--- src/rtl/arm_pipe_hazard_ctrl.sv ---
`default_nettype none
// ============================================================================
//  Module   : arm_pipe_hazard_ctrl
//  Brief    : IF/ID, ID/EX, EX/MEM and MEM/WB pipeline registers for the ARM
//             datapath. Provides per-stage valid bits, a load-use interlock,
//             taken-branch flush, a global external stall and EX operand
//             forwarding. Control words are carried opaquely.
//  Revision : 1.0 - initial release
// ============================================================================
module arm_pipe_hazard_ctrl #(
  parameter int DW        = 32,
  parameter int AW        = 32,
  parameter int CW        = 32,
  parameter int RW        = 4,
  parameter int NOFWD_REG = 15
) (
  input  logic            Clk,
  input  logic            Reset,
  input  logic            ext_stall,
  output logic            pc_en,
  // fetch side
  input  logic            if_valid,
  input  logic [DW-1:0]   if_instr,
  input  logic [AW-1:0]   if_pc,
  // decode side
  output logic            id_valid,
  output logic [DW-1:0]   id_instr,
  input  logic [CW-1:0]   id_ctrl,
  input  logic [3*RW-1:0] id_regs,
  input  logic [3:0]      id_flags,
  input  logic [DW-1:0]   id_opa,
  input  logic [DW-1:0]   id_opb,
  // execute side
  output logic            ex_valid,
  output logic [CW-1:0]   ex_ctrl,
  output logic [AW-1:0]   ex_pc,
  output logic [DW-1:0]   ex_a,
  output logic [DW-1:0]   ex_b,
  input  logic [DW-1:0]   ex_result,
  input  logic            ex_branch_taken,
  // memory side
  output logic            mem_valid,
  output logic [CW-1:0]   mem_ctrl,
  output logic [DW-1:0]   mem_alu,
  output logic [DW-1:0]   mem_data,
  input  logic [DW-1:0]   mem_rdata,
  // writeback side
  output logic            wb_we,
  output logic [RW-1:0]   wb_rd,
  output logic [DW-1:0]   wb_value,
  output logic [CW-1:0]   wb_ctrl,
  output logic [3:0]      fwd_sel
);

  localparam logic [1:0]    c_sel_rf   = 2'b00;
  localparam logic [1:0]    c_sel_mem  = 2'b01;
  localparam logic [1:0]    c_sel_wb   = 2'b10;
  localparam logic [RW-1:0] c_nofwd    = RW'(NOFWD_REG);

  // Flag bit positions within {is_load, wr_rd, use_rm, use_rn}
  localparam int            c_f_use_rn  = 0;
  localparam int            c_f_use_rm  = 1;
  localparam int            c_f_wr_rd   = 2;
  localparam int            c_f_is_load = 3;

  // ---------------------------------------------------------------- IF/ID
  logic            id_valid_q, id_valid_d;
  logic [DW-1:0]   id_instr_q, id_instr_d;
  logic [AW-1:0]   id_pc_q,    id_pc_d;

  // ---------------------------------------------------------------- ID/EX
  logic            ex_valid_q, ex_valid_d;
  logic [CW-1:0]   ex_ctrl_q,  ex_ctrl_d;
  logic [AW-1:0]   ex_pc_q,    ex_pc_d;
  logic [3*RW-1:0] ex_regs_q,  ex_regs_d;
  logic [3:0]      ex_flags_q, ex_flags_d;
  logic [DW-1:0]   ex_opa_q,   ex_opa_d;
  logic [DW-1:0]   ex_opb_q,   ex_opb_d;

  // --------------------------------------------------------------- EX/MEM
  logic            mem_valid_q,   mem_valid_d;
  logic [CW-1:0]   mem_ctrl_q,    mem_ctrl_d;
  logic [DW-1:0]   mem_alu_q,     mem_alu_d;
  logic [DW-1:0]   mem_data_q,    mem_data_d;
  logic [RW-1:0]   mem_rd_q,      mem_rd_d;
  logic            mem_is_load_q, mem_is_load_d;
  logic            mem_wr_rd_q,   mem_wr_rd_d;

  // --------------------------------------------------------------- MEM/WB
  logic            wb_we_q,    wb_we_d;
  logic [RW-1:0]   wb_rd_q,    wb_rd_d;
  logic [DW-1:0]   wb_value_q, wb_value_d;
  logic [CW-1:0]   wb_ctrl_q,  wb_ctrl_d;

  // ------------------------------------------------------- decoded fields
  logic [RW-1:0]   w_id_rd, w_id_rm, w_id_rn;
  logic [RW-1:0]   w_ex_rd, w_ex_rm, w_ex_rn;
  logic            w_ex_use_rn, w_ex_use_rm, w_ex_wr_rd, w_ex_is_load;
  logic            w_flush;
  logic            w_load_use;
  logic            w_hold_id;
  logic [1:0]      w_a_sel, w_b_sel;
  logic [DW-1:0]   w_ex_a, w_ex_b;

  assign w_id_rn = id_regs[RW-1:0];
  assign w_id_rm = id_regs[2*RW-1:RW];
  assign w_id_rd = id_regs[3*RW-1:2*RW];

  assign w_ex_rn = ex_regs_q[RW-1:0];
  assign w_ex_rm = ex_regs_q[2*RW-1:RW];
  assign w_ex_rd = ex_regs_q[3*RW-1:2*RW];

  assign w_ex_use_rn  = ex_flags_q[c_f_use_rn];
  assign w_ex_use_rm  = ex_flags_q[c_f_use_rm];
  assign w_ex_wr_rd   = ex_flags_q[c_f_wr_rd];
  assign w_ex_is_load = ex_flags_q[c_f_is_load];

  // A taken branch resolved by a valid EX instruction redirects fetch.
  assign w_flush = ex_valid_q && ex_branch_taken;

  // A valid load in EX whose destination is read by the valid ID instruction.
  assign w_load_use = id_valid_q && ex_valid_q && w_ex_is_load && w_ex_wr_rd &&
                      ((id_flags[c_f_use_rn] && (w_id_rn == w_ex_rd)) ||
                       (id_flags[c_f_use_rm] && (w_id_rm == w_ex_rd)));

  // Flush wins over the interlock: the dependent instruction is discarded.
  assign w_hold_id = w_load_use && !w_flush;

  // PC advances unless frozen by memory or held by the interlock.
  assign pc_en = Reset || (!ext_stall && !w_hold_id);

  // Pick the freshest producer of each EX operand; EX/MEM is newer than MEM/WB.
  always_comb begin
    w_a_sel = c_sel_rf;
    w_b_sel = c_sel_rf;
    if (w_ex_use_rn && (w_ex_rn != c_nofwd)) begin
      if (mem_valid_q && mem_wr_rd_q && !mem_is_load_q && (mem_rd_q == w_ex_rn))
        w_a_sel = c_sel_mem;
      else if (wb_we_q && (wb_rd_q == w_ex_rn))
        w_a_sel = c_sel_wb;
    end
    if (w_ex_use_rm && (w_ex_rm != c_nofwd)) begin
      if (mem_valid_q && mem_wr_rd_q && !mem_is_load_q && (mem_rd_q == w_ex_rm))
        w_b_sel = c_sel_mem;
      else if (wb_we_q && (wb_rd_q == w_ex_rm))
        w_b_sel = c_sel_wb;
    end
  end

  // Operand muxes driven by the forwarding selects.
  always_comb begin
    unique case (w_a_sel)
      c_sel_mem: w_ex_a = mem_alu_q;
      c_sel_wb:  w_ex_a = wb_value_q;
      default:   w_ex_a = ex_opa_q;
    endcase
    unique case (w_b_sel)
      c_sel_mem: w_ex_b = mem_alu_q;
      c_sel_wb:  w_ex_b = wb_value_q;
      default:   w_ex_b = ex_opb_q;
    endcase
  end

  // IF/ID next state: flushed on a taken branch, held by the interlock.
  always_comb begin
    id_valid_d = if_valid;
    id_instr_d = if_instr;
    id_pc_d    = if_pc;
    if (w_flush) begin
      id_valid_d = 1'b0;
      id_instr_d = '0;
      id_pc_d    = '0;
    end else if (w_load_use) begin
      id_valid_d = id_valid_q;
      id_instr_d = id_instr_q;
      id_pc_d    = id_pc_q;
    end
  end

  // ID/EX next state: a bubble is inserted on flush or interlock.
  always_comb begin
    ex_valid_d = id_valid_q;
    ex_ctrl_d  = id_ctrl;
    ex_pc_d    = id_pc_q;
    ex_regs_d  = id_regs;
    ex_flags_d = id_valid_q ? id_flags : 4'b0000;
    ex_opa_d   = id_opa;
    ex_opb_d   = id_opb;
    if (w_flush || w_load_use) begin
      ex_valid_d = 1'b0;
      ex_ctrl_d  = '0;
      ex_pc_d    = '0;
      ex_regs_d  = '0;
      ex_flags_d = 4'b0000;
      ex_opa_d   = '0;
      ex_opb_d   = '0;
    end
  end

  // EX/MEM next state: always advances (including the resolving branch).
  always_comb begin
    mem_valid_d   = ex_valid_q;
    mem_ctrl_d    = ex_ctrl_q;
    mem_alu_d     = ex_result;
    mem_data_d    = w_ex_b;
    mem_rd_d      = w_ex_rd;
    mem_is_load_d = w_ex_is_load;
    mem_wr_rd_d   = w_ex_wr_rd;
  end

  // MEM/WB next state: select loaded data or ALU result for writeback.
  always_comb begin
    wb_we_d    = mem_valid_q && mem_wr_rd_q;
    wb_rd_d    = mem_rd_q;
    wb_value_d = mem_is_load_q ? mem_rdata : mem_alu_q;
    wb_ctrl_d  = mem_ctrl_q;
  end

  // Pipeline registers: cleared on reset, frozen as a whole by ext_stall.
  always_ff @(posedge Clk) begin
    if (Reset) begin
      id_valid_q    <= 1'b0;
      id_instr_q    <= '0;
      id_pc_q       <= '0;
      ex_valid_q    <= 1'b0;
      ex_ctrl_q     <= '0;
      ex_pc_q       <= '0;
      ex_regs_q     <= '0;
      ex_flags_q    <= 4'b0000;
      ex_opa_q      <= '0;
      ex_opb_q      <= '0;
      mem_valid_q   <= 1'b0;
      mem_ctrl_q    <= '0;
      mem_alu_q     <= '0;
      mem_data_q    <= '0;
      mem_rd_q      <= '0;
      mem_is_load_q <= 1'b0;
      mem_wr_rd_q   <= 1'b0;
      wb_we_q       <= 1'b0;
      wb_rd_q       <= '0;
      wb_value_q    <= '0;
      wb_ctrl_q     <= '0;
    end else if (!ext_stall) begin
      id_valid_q    <= id_valid_d;
      id_instr_q    <= id_instr_d;
      id_pc_q       <= id_pc_d;
      ex_valid_q    <= ex_valid_d;
      ex_ctrl_q     <= ex_ctrl_d;
      ex_pc_q       <= ex_pc_d;
      ex_regs_q     <= ex_regs_d;
      ex_flags_q    <= ex_flags_d;
      ex_opa_q      <= ex_opa_d;
      ex_opb_q      <= ex_opb_d;
      mem_valid_q   <= mem_valid_d;
      mem_ctrl_q    <= mem_ctrl_d;
      mem_alu_q     <= mem_alu_d;
      mem_data_q    <= mem_data_d;
      mem_rd_q      <= mem_rd_d;
      mem_is_load_q <= mem_is_load_d;
      mem_wr_rd_q   <= mem_wr_rd_d;
      wb_we_q       <= wb_we_d;
      wb_rd_q       <= wb_rd_d;
      wb_value_q    <= wb_value_d;
      wb_ctrl_q     <= wb_ctrl_d;
    end
  end

  assign id_valid  = id_valid_q;
  assign id_instr  = id_instr_q;
  assign ex_valid  = ex_valid_q;
  assign ex_ctrl   = ex_ctrl_q;
  assign ex_pc     = ex_pc_q;
  assign ex_a      = w_ex_a;
  assign ex_b      = w_ex_b;
  assign mem_valid = mem_valid_q;
  assign mem_ctrl  = mem_ctrl_q;
  assign mem_alu   = mem_alu_q;
  assign mem_data  = mem_data_q;
  assign wb_we     = wb_we_q;
  assign wb_rd     = wb_rd_q;
  assign wb_value  = wb_value_q;
  assign wb_ctrl   = wb_ctrl_q;
  assign fwd_sel   = {w_b_sel, w_a_sel};

endmodule
`default_nettype wire

--- config.mk ---
export PLATFORM = asap7
export DESIGN_NAME = arm_pipe_hazard_ctrl
export DESIGN_NICKNAME = d
export VERILOG_FILES = /design/src/rtl/arm_pipe_hazard_ctrl.sv
export SDC_FILE = /design/constraint.sdc
export NUM_CORES = 1
export LEC_CHECK = 0
export ABC_AREA = 0
export ABC_CLOCK_PERIOD_IN_PS = 300
export BUFFER_PORTS_ARGS = -buffer_cell BUFx4_ASAP7_75t_R
export CORE_MARGIN = 3
export CORE_UTILIZATION = 53
export CORNER = BC
export DETAILED_ROUTE_END_ITERATION = 10
export GPL_TIMING_DRIVEN = 0
export PLACE_DENSITY = 0.91
export SYNTH_ARGS = -nofsm -noshare
export SYNTH_HDL_FRONTEND = slang
export SYNTH_SLANG_ARGS = --single-unit
--- constraint.sdc ---
# times in ps, capacitances in fF
create_clock -name Clk -period 300 [get_ports Clk]
set_input_delay 60 -clock Clk [delete_from_list [all_inputs] [get_ports Clk]]
set_output_delay 60 -clock Clk [all_outputs]
set_load 5 [all_outputs]
==> flow_summary_export.csv, run 1 <==
group,metric,value,unit
finish,seq_area,111.5,sq um
sta,worstMarginPinSlew,81.88,ps
cts,cts.clk_slew.worst_paths,16,ps
outcome,violations,"setup timing",
cts,htreeDepth,2,
synth,seq_area_frac_synth,46.87,%
synth,async_reset_ff_share,0,%
floorplan,io_pins,578,
worst_setup_path,max_stage_delay,47,ps
synth,ys_ff_latch,382,
synth,synth_top_cell_area_share,46.87,%
placement,dp_cells,2490,
finish,multi_input_area,98.44,sq um
sta,timing.final.ws_setup,-77.59,ps
cts,cts_tree,"built",
routing,dr.pass1.iters,5,
floorplan,start_util,54.14,%
grt,use_m4,10.03,%
worst_setup_path,worst_setup_path_start_kind,"register",
synth,post_synth_instance_area,237.6,sq um
sta,post-route-min-period,377.6,ps
floorplan,dieArea,738.4,sq um
power,switching_power,1.318,mW
placement,place_area,300.9,sq um
power,swShare,27.40,%
placement,io_buffer_count,576,
power,seqPwrFrac,44.3,%
power,peakVddDrop,7981,uV
finish,design_area,335.4,sq um
cts,cts_buffers,44,
routing,vias_per_cell,8.157,
floorplan,fp-row-count,77,
routing,first_iter_violations,622,
synth,synth_cell_types,38,
cts,clk_path_buf_depth,3,
finish,num_antenna_cells,0,
cts,clkSinkCount,382,
sta,max_slew_margin,74.41,%
routing,drcViolationCount,0,
worst_setup_path,cp.arrival,318,ps
finish,area_growth,41.14,%
grt,m3_usage,28.87,%
synth,netlist_instances,1760,
min_path,min_path_type,"primary input to register",
routing,final_antenna_net_count,0,
placement,gp_congestion,0.6215,
synth,syn_area_per_cell,0.1350,sq um
sta,tns,-4629,ps
synth,yosysMostFrequentCell,"INVx1",
finish,fill_cells,1631,
cts,cts_root_buf,"BUFx4",
grt,first_global_vias,20070,
sta,setup_viol,68,
finish,drive_above_1_share,52.73,%
floorplan,die-width,27.17,um
worst_setup_path,cp-end-kind,"primary output",
worst_setup_path,critPathSlowestCell,"DFFHQNx1",
placement,dpl.hpwl,7181,um
outcome,status,"finished with violations",
worst_setup_path,regToRegSetupSlack,41,ps
power,clkPwrFrac,33.8,%
grt,grt_usage,14.68,%
worst_setup_path,crit_top_cell,"BUFx6f",
flow_run,drv_cap,0,
finish,final_nets,2861,
finish,fin_cells,2796,
sta,slew_violations,0,
grt,grt_overflow,0,
routing,routedWlPerCell,3.583,um
grt,grt_pass1_wl,13210,um
synth,ys_top_cells_by_count,"INVx1 (387), DFFHQNx1 (382), OA211x2 (168)",
worst_setup_path,critPathMaxFanout,10,
sta,finalCritPeriodShare,125.9,%
worst_setup_path,required,240,ps
cts,insertion_delay,78,ps
power,p_leak,217.1,nW
routing,drt_wl_total,10020,um
sta,rsz0062_at_grt,"true",
synth,synth_top_area_cell,"DFFHQNx1",
sta,hold_viol,0,
sta,clock.fmax,2648,MHz
synth,yosys_warnings,1,
power,p_int,3.492,mW
finish,fin_util,76.41,%
worst_setup_path,worstSetupPathType,"register to primary output",
worst_setup_path,cp_cell_sequence,"XNOR2x2 > AND4x1 > AND3x2 > OR5x2 > BUFx6f > INVx4 > BUFx6f > AO221x1 > BUFx4",
floorplan,coreArea,439.0,sq um
sta,hold_slack,10.90,ps
synth,ys.flop_type,"DFFHQNx1",
power,pwr_density_cell,14340,mW/mm^2
synth,syn_nets,2005,
synth,synth.area.top_cells,"DFFHQNx1 (47%), OA211x2 (8.2%), INVx1 (7.1%), AO32x1 (6.9%), NAND2x1 (5.3%)",
grt,use_m2,26.81,%
grt,grt-busiest-layer,"M3",
power,p_comb_share,21.8,%
grt,grt_max_degree,13,
routing,vias,22810,
floorplan,die_h,27.17,um
sta,skew,5.983,ps
## path summary, 6_finish.rpt
kind / startpoint / to / cells past startpoint
min reg2reg: mem_data[15] / mem_data[15] / 1
max: ex_regs_q[1] / ex_a[6] / 9
min: if_pc[21] / id_pc_q[21] / 3
max reg2reg: ex_regs_q[11] / id_instr[1] / 9
## kinds of logic after synthesis
group | Yosys count | share of synthesized area [%]
xor+xnor | 21 | 1.417
buf+inv | 540 | 12.15
simple gates | 302 | 11.33
compound gates | 515 | 28.22
flops | 382 | 46.87
## area by class of cell
cell class,instances,area share (%)
buffer,148,3.708
timing repair buffer,813,23.99
tap,154,1.339
sequential,382,33.23
inverter,389,5.112
multi-input combinational,838,29.35
clock buffer,72,3.269
## per-layer routing
| metal | part of all wire (%) | wire length [um] |
|---|---|---|
| M2 | 26 | 2643 |
| M3 | 46 | 4587 |
| M4 | 20 | 1978 |
| M5 | 7.9 | 796 |
| M6 | 0.12 | 12 |
| M7 | 0 | 0 |
## flip-flops by register name, summed over array words and instances, names as in the netlist, 12 cells and up
name	flops
ex_regs_q	12
id_instr	32
wb_value	32
id_pc_q	32
ex_ctrl	32
wb_ctrl	32
mem_data	32
mem_ctrl	32
ex_pc	32
mem_alu	32
ex_opb_q	32
ex_opa_q	32
## power by group through the flow
stage	combinational [mW]	clock (mW)	sequential, mW
finish	1.05	1.63	2.13
global route	1.08	1.67	2.14
CTS	1.02	1.60	2.13
detailed placement	0.936	0	2.18
global placement	0.927	0	2.18
floorplan	0.562	0	2.17
## through the flow
stage,power [mW],setup slack [ps]
global placement,3.107,-21.59
detailed placement,3.119,-24.41
global route,4.881,-87.76
CTS,4.743,-77.98
floorplan,2.734,23.14
finish,4.810,-77.59
## worst max-delay path: cells and delay by family, from the launching register on
family,cells,cell delay [ps]
AOI/OAI and AO/OA,1,21
xor gates and xnor gates,1,29
buffers and inverters,4,68
DFF,1,47
and+or+nand+nor,3,67
## cell usage in the layout, fill, tap and decap left out, types with 3 or more instances in the layout
master / instances
BUFx6f: 85
OA31x2: 3
BUFx3: 62
AND3x1: 33
AOI211x1: 32
OR2x6: 3
AO32x1: 140
OA21x2: 34
BUFx4f: 9
BUFx4: 524
OAI22x1: 3
NOR2x2: 4
XOR2x2: 4
NAND2x2: 5
AO221x1: 32
AOI21x1: 5
NOR2x1: 3
NAND2x1: 140
BUFx12: 3
AO22x2: 41
BUFx2: 305
OR4x1: 6
XNOR2x2: 17
INVx1: 385
OR5x1: 4
DFFHQNx2: 5
OR2x2: 62
AO22x1: 25
BUFx8: 41
OR3x1: 33
AOI221x1: 29
OA211x2: 168
DFFHQNx1: 377
## timing repair
item	in CTS	in global routing
cloned	4	0
setup buffers	45	16
setup endpoints to repair	69	69
pin swaps	57	19
hold buffers	132	41
resized for setup	179	20
hold endpoints to repair	132	41
(Power assumes the default switching activity.)
==> inputs of run 2 (changes only) <==
--- a/config.mk
+++ b/config.mk
@@ -14,6 +14,7 @@
 export DETAILED_ROUTE_END_ITERATION = 10
 export GPL_TIMING_DRIVEN = 0
 export PLACE_DENSITY = 0.91
+export RECOVER_POWER = 100
 export SYNTH_ARGS = -nofsm -noshare
 export SYNTH_HDL_FRONTEND = slang
 export SYNTH_SLANG_ARGS = --single-unit
==> constraint.sdc (replaced) <==
# times in ps, capacitances in fF
create_clock -name Clk -period 300 [get_ports Clk]
set_input_delay 60 -clock Clk [delete_from_list [all_inputs] [get_ports Clk]]
set_output_delay 60 -clock Clk [all_outputs]
set_load 0.5 [all_outputs]
==> run 2 against run 1 <==
Against the previous run:
- worst setup slack improved by 2.0 ps
- cell area decreased by 1.1%
- largest power group unchanged
- sequential share of layout area increased by 0.35 points
- total power decreased by 3.9%
- non-clock buffer count decreased by 2
- the flow still finishes with violations (setup timing)
==> flow_summary_export.csv, run 2 (same netlist as run 1, synthesis figures left out) <==
group,metric,value,unit
sta,hold_viol,0,
routing,first_iter_violations,627,
cts,cts_root_buf,"BUFx4",
cts,insertion_delay,77,ps
floorplan,io_pins,578,
worst_setup_path,cp.arrival,316,ps
finish,design_area,331.9,sq um
placement,gp_congestion,0.6215,
worst_setup_path,cp-end-kind,"primary output",
cts,clk_path_buf_depth,3,
power,p_leak,210.9,nW
sta,timing.final.ws_setup,-75.56,ps
flow_run,drv_cap,0,
finish,num_antenna_cells,0,
routing,routedWlPerCell,3.550,um
sta,slew_violations,0,
grt,use_m4,9.876,%
power,total_power,4.623,mW
power,pwr_density_cell,13930,mW/mm^2
floorplan,start_util,54.14,%
finish,final_common_cell,"BUFx4",
placement,place_area,300.9,sq um
finish,fill_cells,1716,
sta,skew,5.418,ps
finish,multi_input_area,97.85,sq um
routing,final_antenna_net_count,0,
min_path,min_path_type,"primary input to register",
power,peakVddDrop,6109,uV
sta,clock.fmax,2663,MHz
sta,max_slew_margin,75.26,%
grt,m3_usage,28.97,%
worst_setup_path,worst_setup_path_start_kind,"register",
worst_setup_path,critPathMaxFanout,5,
sta,hold_slack,10.82,ps
placement,io_buffer_count,576,
cts,cts.clk_slew.worst_paths,14,ps
routing,vias,22720,
grt,grt_overflow,0,
routing,dr.pass1.iters,6,
finish,final_nets,2859,
finish,layout_common_cells,"BUFx4 (526), INVx1 (385), DFFHQNx1 (377)",
cts,cts_tree,"built",
grt,grt-busiest-layer,"M3",
grt,first_global_vias,20100,
floorplan,dieArea,738.4,sq um
sta,finalCritPeriodShare,125.2,%
floorplan,die_h,27.17,um
worst_setup_path,required,240,ps
sta,post-route-min-period,375.6,ps
cts,cts_buffers,44,
sta,worstMarginPinSlew,79.18,ps
grt,grt_max_degree,13,
sta,setup_viol,68,
routing,drcViolationCount,0,
finish,seq_area,111.5,sq um
floorplan,fp-row-count,77,
finish,area_growth,39.65,%
cts,clkSinkCount,382,
floorplan,coreArea,439.0,sq um
outcome,violations,"setup timing",
routing,vias_per_cell,8.131,
grt,grt_pass1_wl,13180,um
floorplan,die-width,27.17,um
cts,htreeDepth,2,
routing,drt_wl_total,9918,um
placement,dpl.hpwl,7181,um
outcome,status,"finished with violations",
finish,drive_above_1_share,51.59,%
sta,rsz0062_at_grt,"true",
worst_setup_path,worstSetupPathType,"register to primary output",
grt,use_m2,26.95,%
grt,grt_usage,14.65,%
## run 2: layout make-up
cell class                 count  share of cell area [%]
sequential                   382                   33.59
multi-input combinational    838                   29.48
timing repair buffer         809                   23.46
inverter                     389                   5.167
buffer                       150                   3.651
clock buffer                  72                   3.304
tap                          154                   1.353
## run 2: worst paths after layout
check                      from      endpoint  slack (ps)  cells past startpoint
setup / recovery   ex_regs_q[1]      ex_a[11]         -76                      9
hold / removal       id_opb[28]  ex_opb_q[28]          11                      3
setup reg to reg  ex_regs_q[11]   id_instr[1]           5                      9
hold reg to reg     mem_data[2]   mem_data[2]          42                      1
## run 2: metal layers
layer | wire [um] | vias up
M4 | 1935 | 523
M6 | 0 | 4
M7 | 0 | -
M1 | - | 7767
M5 | 756 | 6
M2 | 2669 | 11870
M3 | 4555 | 2547
## run 2: per-stage QoR
step                util [%]  TNS, ps  setup WS (ps)  cells
global route           75.60    -5056         -84.64   2794
CTS                    75.00    -4419         -74.05   2747
floorplan                  -        0          36.20   1760
detailed placement     68.55   -471.2         -19.86   2490
finish                 75.60    -4457         -75.56   2794
global placement       68.55   -382.8         -17.22   2490
## run 2: power breakdown
group          internal [mW]  switching, mW  total (mW)
clock                  0.915          0.714        1.63
combinational          0.504          0.358       0.862
sequential              2.05         0.0797        2.13
total                   3.47           1.15        4.62
## run 2: timing repair
| action | 4_1_cts | 5_1_grt |
|---|---|---|
| cloned | 4 | 0 |
| hold buffers | 132 | 41 |
| gates resized for setup | 109 | 27 |
| endpoints found under the hold margin | 132 | 41 |
| pin swaps | 58 | 17 |
| setup endpoints to repair | 69 | 68 |
| setup buffers | 50 | 8 |
## run 2: critical path, stage by stage (launching register included)
cell and delay [ps]:
DFFHQNx1 47, XNOR2x2 29, AND4x1 13, AND3x2 14
OR5x2 41, BUFx6f 18, BUFx6f 16, AND3x1 15
AO221x1 26, BUFx4f 15
==> inputs of run 3 (changes only) <==
--- a/config.mk
+++ b/config.mk
@@ -15,6 +15,7 @@
 export GPL_TIMING_DRIVEN = 0
 export PLACE_DENSITY = 0.91
 export RECOVER_POWER = 100
+export SKIP_CTS_REPAIR_TIMING = 1
 export SYNTH_ARGS = -nofsm -noshare
 export SYNTH_HDL_FRONTEND = slang
 export SYNTH_SLANG_ARGS = --single-unit
==> run 3 against run 2 <==
Against the previous run:
- the flow still finishes with violations (setup timing)
- largest cell class unchanged
- clock skew increased by 0.53 ps
- cell area decreased by 0.17%
- count of clock-buffer cells in the layout unchanged
- non-clock buffer count increased by 2
==> flow_summary_export.csv, run 3 (same netlist as run 1, synthesis figures left out) <==
group,metric,value,unit
outcome,status,"finished with violations",
outcome,violations,"setup timing",
sta,setup_viol,68,
worst_setup_path,r2r_end,"id_instr[31]",
power,peakVddDrop,6101,uV
sta,timing.final.ws_setup,-79.46,ps
worst_setup_path,critPathMaxFanout,10,
routing,drcViolationCount,0,
worst_setup_path,critPathSlowestCell,"DFFHQNx1",
routing,routedWlPerCell,3.469,um
routing,wl_m3,4454,um
floorplan,die_h,27.17,um
cts,cts_buffers,44,
worst_setup_path,cp-startpoint,"ex_regs_q[3]",
floorplan,fp-row-count,77,
sta,hold_viol,0,
grt,grt_usage,13.55,%
finish,fin_cells,2796,
finish,final_nets,2861,
worst_setup_path,max_stage_delay,48,ps
min_path,hold_path_depth,2,
finish,num_antenna_cells,0,
cts,clkSinkCount,382,
finish,fill_cells,1769,
floorplan,coreArea,439.0,sq um
worst_setup_path,cp.depth,9,
worst_setup_path,worst_setup_path_start_kind,"register",
routing,vias,22610,
routing,dr.pass1.iters,5,
cts,cts_tree,"built",
sta,skew,5.949,ps
sta,rsz0062_at_grt,"true",
worst_setup_path,regToRegSetupSlack,0.9,ps
finish,drive_above_1_share,51.97,%
worst_setup_path,cp.arrival,319,ps
grt,grt_max_degree,13,
cts,cts_root_buf,"BUFx4",
placement,dp_cells,2490,
sta,finalCritPeriodShare,126.5,%
power,swShare,24.65,%
routing,final_antenna_net_count,0,
sta,clock.fmax,2635,MHz
floorplan,die-width,27.17,um
sta,max_slew_margin,75.51,%
power,p_comb_share,18.6,%
routing,drt_wl_total,9699,um
routing,vias_per_cell,8.086,
min_path,min_path_type,"primary input to register",
power,pwr_density_cell,13910,mW/mm^2
grt,grt_overflow,0,
sta,worstMarginPinSlew,78.37,ps
worst_setup_path,required,240,ps
floorplan,start_util,54.14,%
power,seqPwrFrac,46.3,%
placement,io_buffer_count,576,
worst_setup_path,reg2reg_from,"id_valid",
power,p_leak,209.9,nW
grt,first_global_vias,18680,
worst_setup_path,cp-end-kind,"primary output",
flow_run,drv_cap,0,
sta,post-route-min-period,379.5,ps
power,clkPwrFrac,35.1,%
power,total_power,4.607,mW
floorplan,dieArea,738.4,sq um
finish,layout_common_cells,"BUFx4 (541), INVx1 (385), DFFHQNx1 (375)",
sta,slew_violations,0,
placement,dpl.hpwl,7181,um
worst_setup_path,crit_end,"ex_a[25]",
cts,insertion_delay,77,ps
routing,m2_length,2628,um
cts,cts.clk_slew.worst_paths,13,ps
power,p_int,3.471,mW
cts,clk_path_buf_depth,3,
worst_setup_path,cp_num_buf_inv,4,
floorplan,io_pins,578,
finish,area_growth,39.41,%
worst_setup_path,r2r_cells,9,
routing,dr_wl_m4,1932,um
power,switching_power,1.136,mW
cts,htreeDepth,2,
finish,final_common_cell,"BUFx4",
placement,gp_congestion,0.6215,
worst_setup_path,crit_top_cell,"BUFx6f",
worst_setup_path,cp_cell_sequence,"BUFx3 > XOR2x2 > OR3x1 > OR5x2 > BUFx6f > BUFx6f > AND3x1 > AO221x1 > BUFx4",
worst_setup_path,worstSetupPathType,"register to primary output",
grt,grt_pass1_wl,12150,um
routing,first_iter_violations,591,
worst_setup_path,cpLargestDelayFamily,"simple AND/OR/NAND/NOR gates",
## run 3: changes by cell type in the layout (fill, tap and decap cells not counted), moves of 5 or more
cell    before  now
AO22x1      52   44
AO22x2      14   22
BUFx3       37   42
BUFx4      526  541
BUFx4f      54   41
BUFx6f      24   19
## run 3: per-layer routing
layer / up-vias / global-route usage [%] / share of wire, %
M1: 7771 / - / -
M2: 11790 / 25.08 / 27
M3: 2569 / 25.28 / 46
M4: 472 / 10.03 / 20
M5: 4 / 6.693 / 7.0
M6: 2 / 0 / 0
M7: - / 0 / 0
## run 3: worst min-delay path by stage
stage / from / endpoint / slack (ps)
CTS: id_ctrl[23] / ex_ctrl[23] / -2
global route: id_regs[1] / ex_regs_q[1] / 1
detailed placement: mem_data[29] / mem_data[29] / 41
global placement: mem_data[30] / mem_data[30] / 41
floorplan: mem_data[0] / mem_data[0] / 40
finish: id_regs[1] / ex_regs_q[1] / 6
## run 3: worst register-to-register path, stage delays in order (launching register included)
cell      delay (ps)
DFFHQNx2          46
OR4x1             30
OR4x1             27
OR3x1             25
NAND2x1           13
AO22x1            37
BUFx2             24
BUFx2             23
BUFx2             31
AO22x1            30
## run 3: final cells by class
class	instances	area, sq um	area share [%]
buffer	150	11.90	3.591
inverter	389	17.15	5.175
timing repair buffer	811	77.59	23.42
tap	154	4.491	1.355
multi-input combinational	838	97.72	29.49
clock buffer	72	10.96	3.309
sequential	382	111.5	33.65
## run 3: power groups by stage
stage	Sequential, mW	Combinational [mW]	Clock, mW
finish	2.13	0.856	1.62
detailed placement	2.18	0.770	0
CTS	2.13	0.773	1.60
global route	2.14	0.881	1.67
floorplan	2.17	0.397	0
global placement	2.18	0.760	0
## run 3: metrics by stage
step           hold WS, ps  instance area (sq um)  worst slack (ps)  utilization [%]  TNS (ps)
6_report             6.488                  331.3            -79.46            75.47     -4736
5_1_grt              1.185                  331.3            -89.14            75.47     -5385
4_1_cts             -2.411                  311.9            -102.0            71.05     -5646
3_5_place_dp         40.86                  300.9            -19.86            68.55    -471.2
3_3_place_gp         41.21                  300.9            -17.22            68.55    -382.8
2_1_floorplan        39.59                  237.6             36.20                -         0
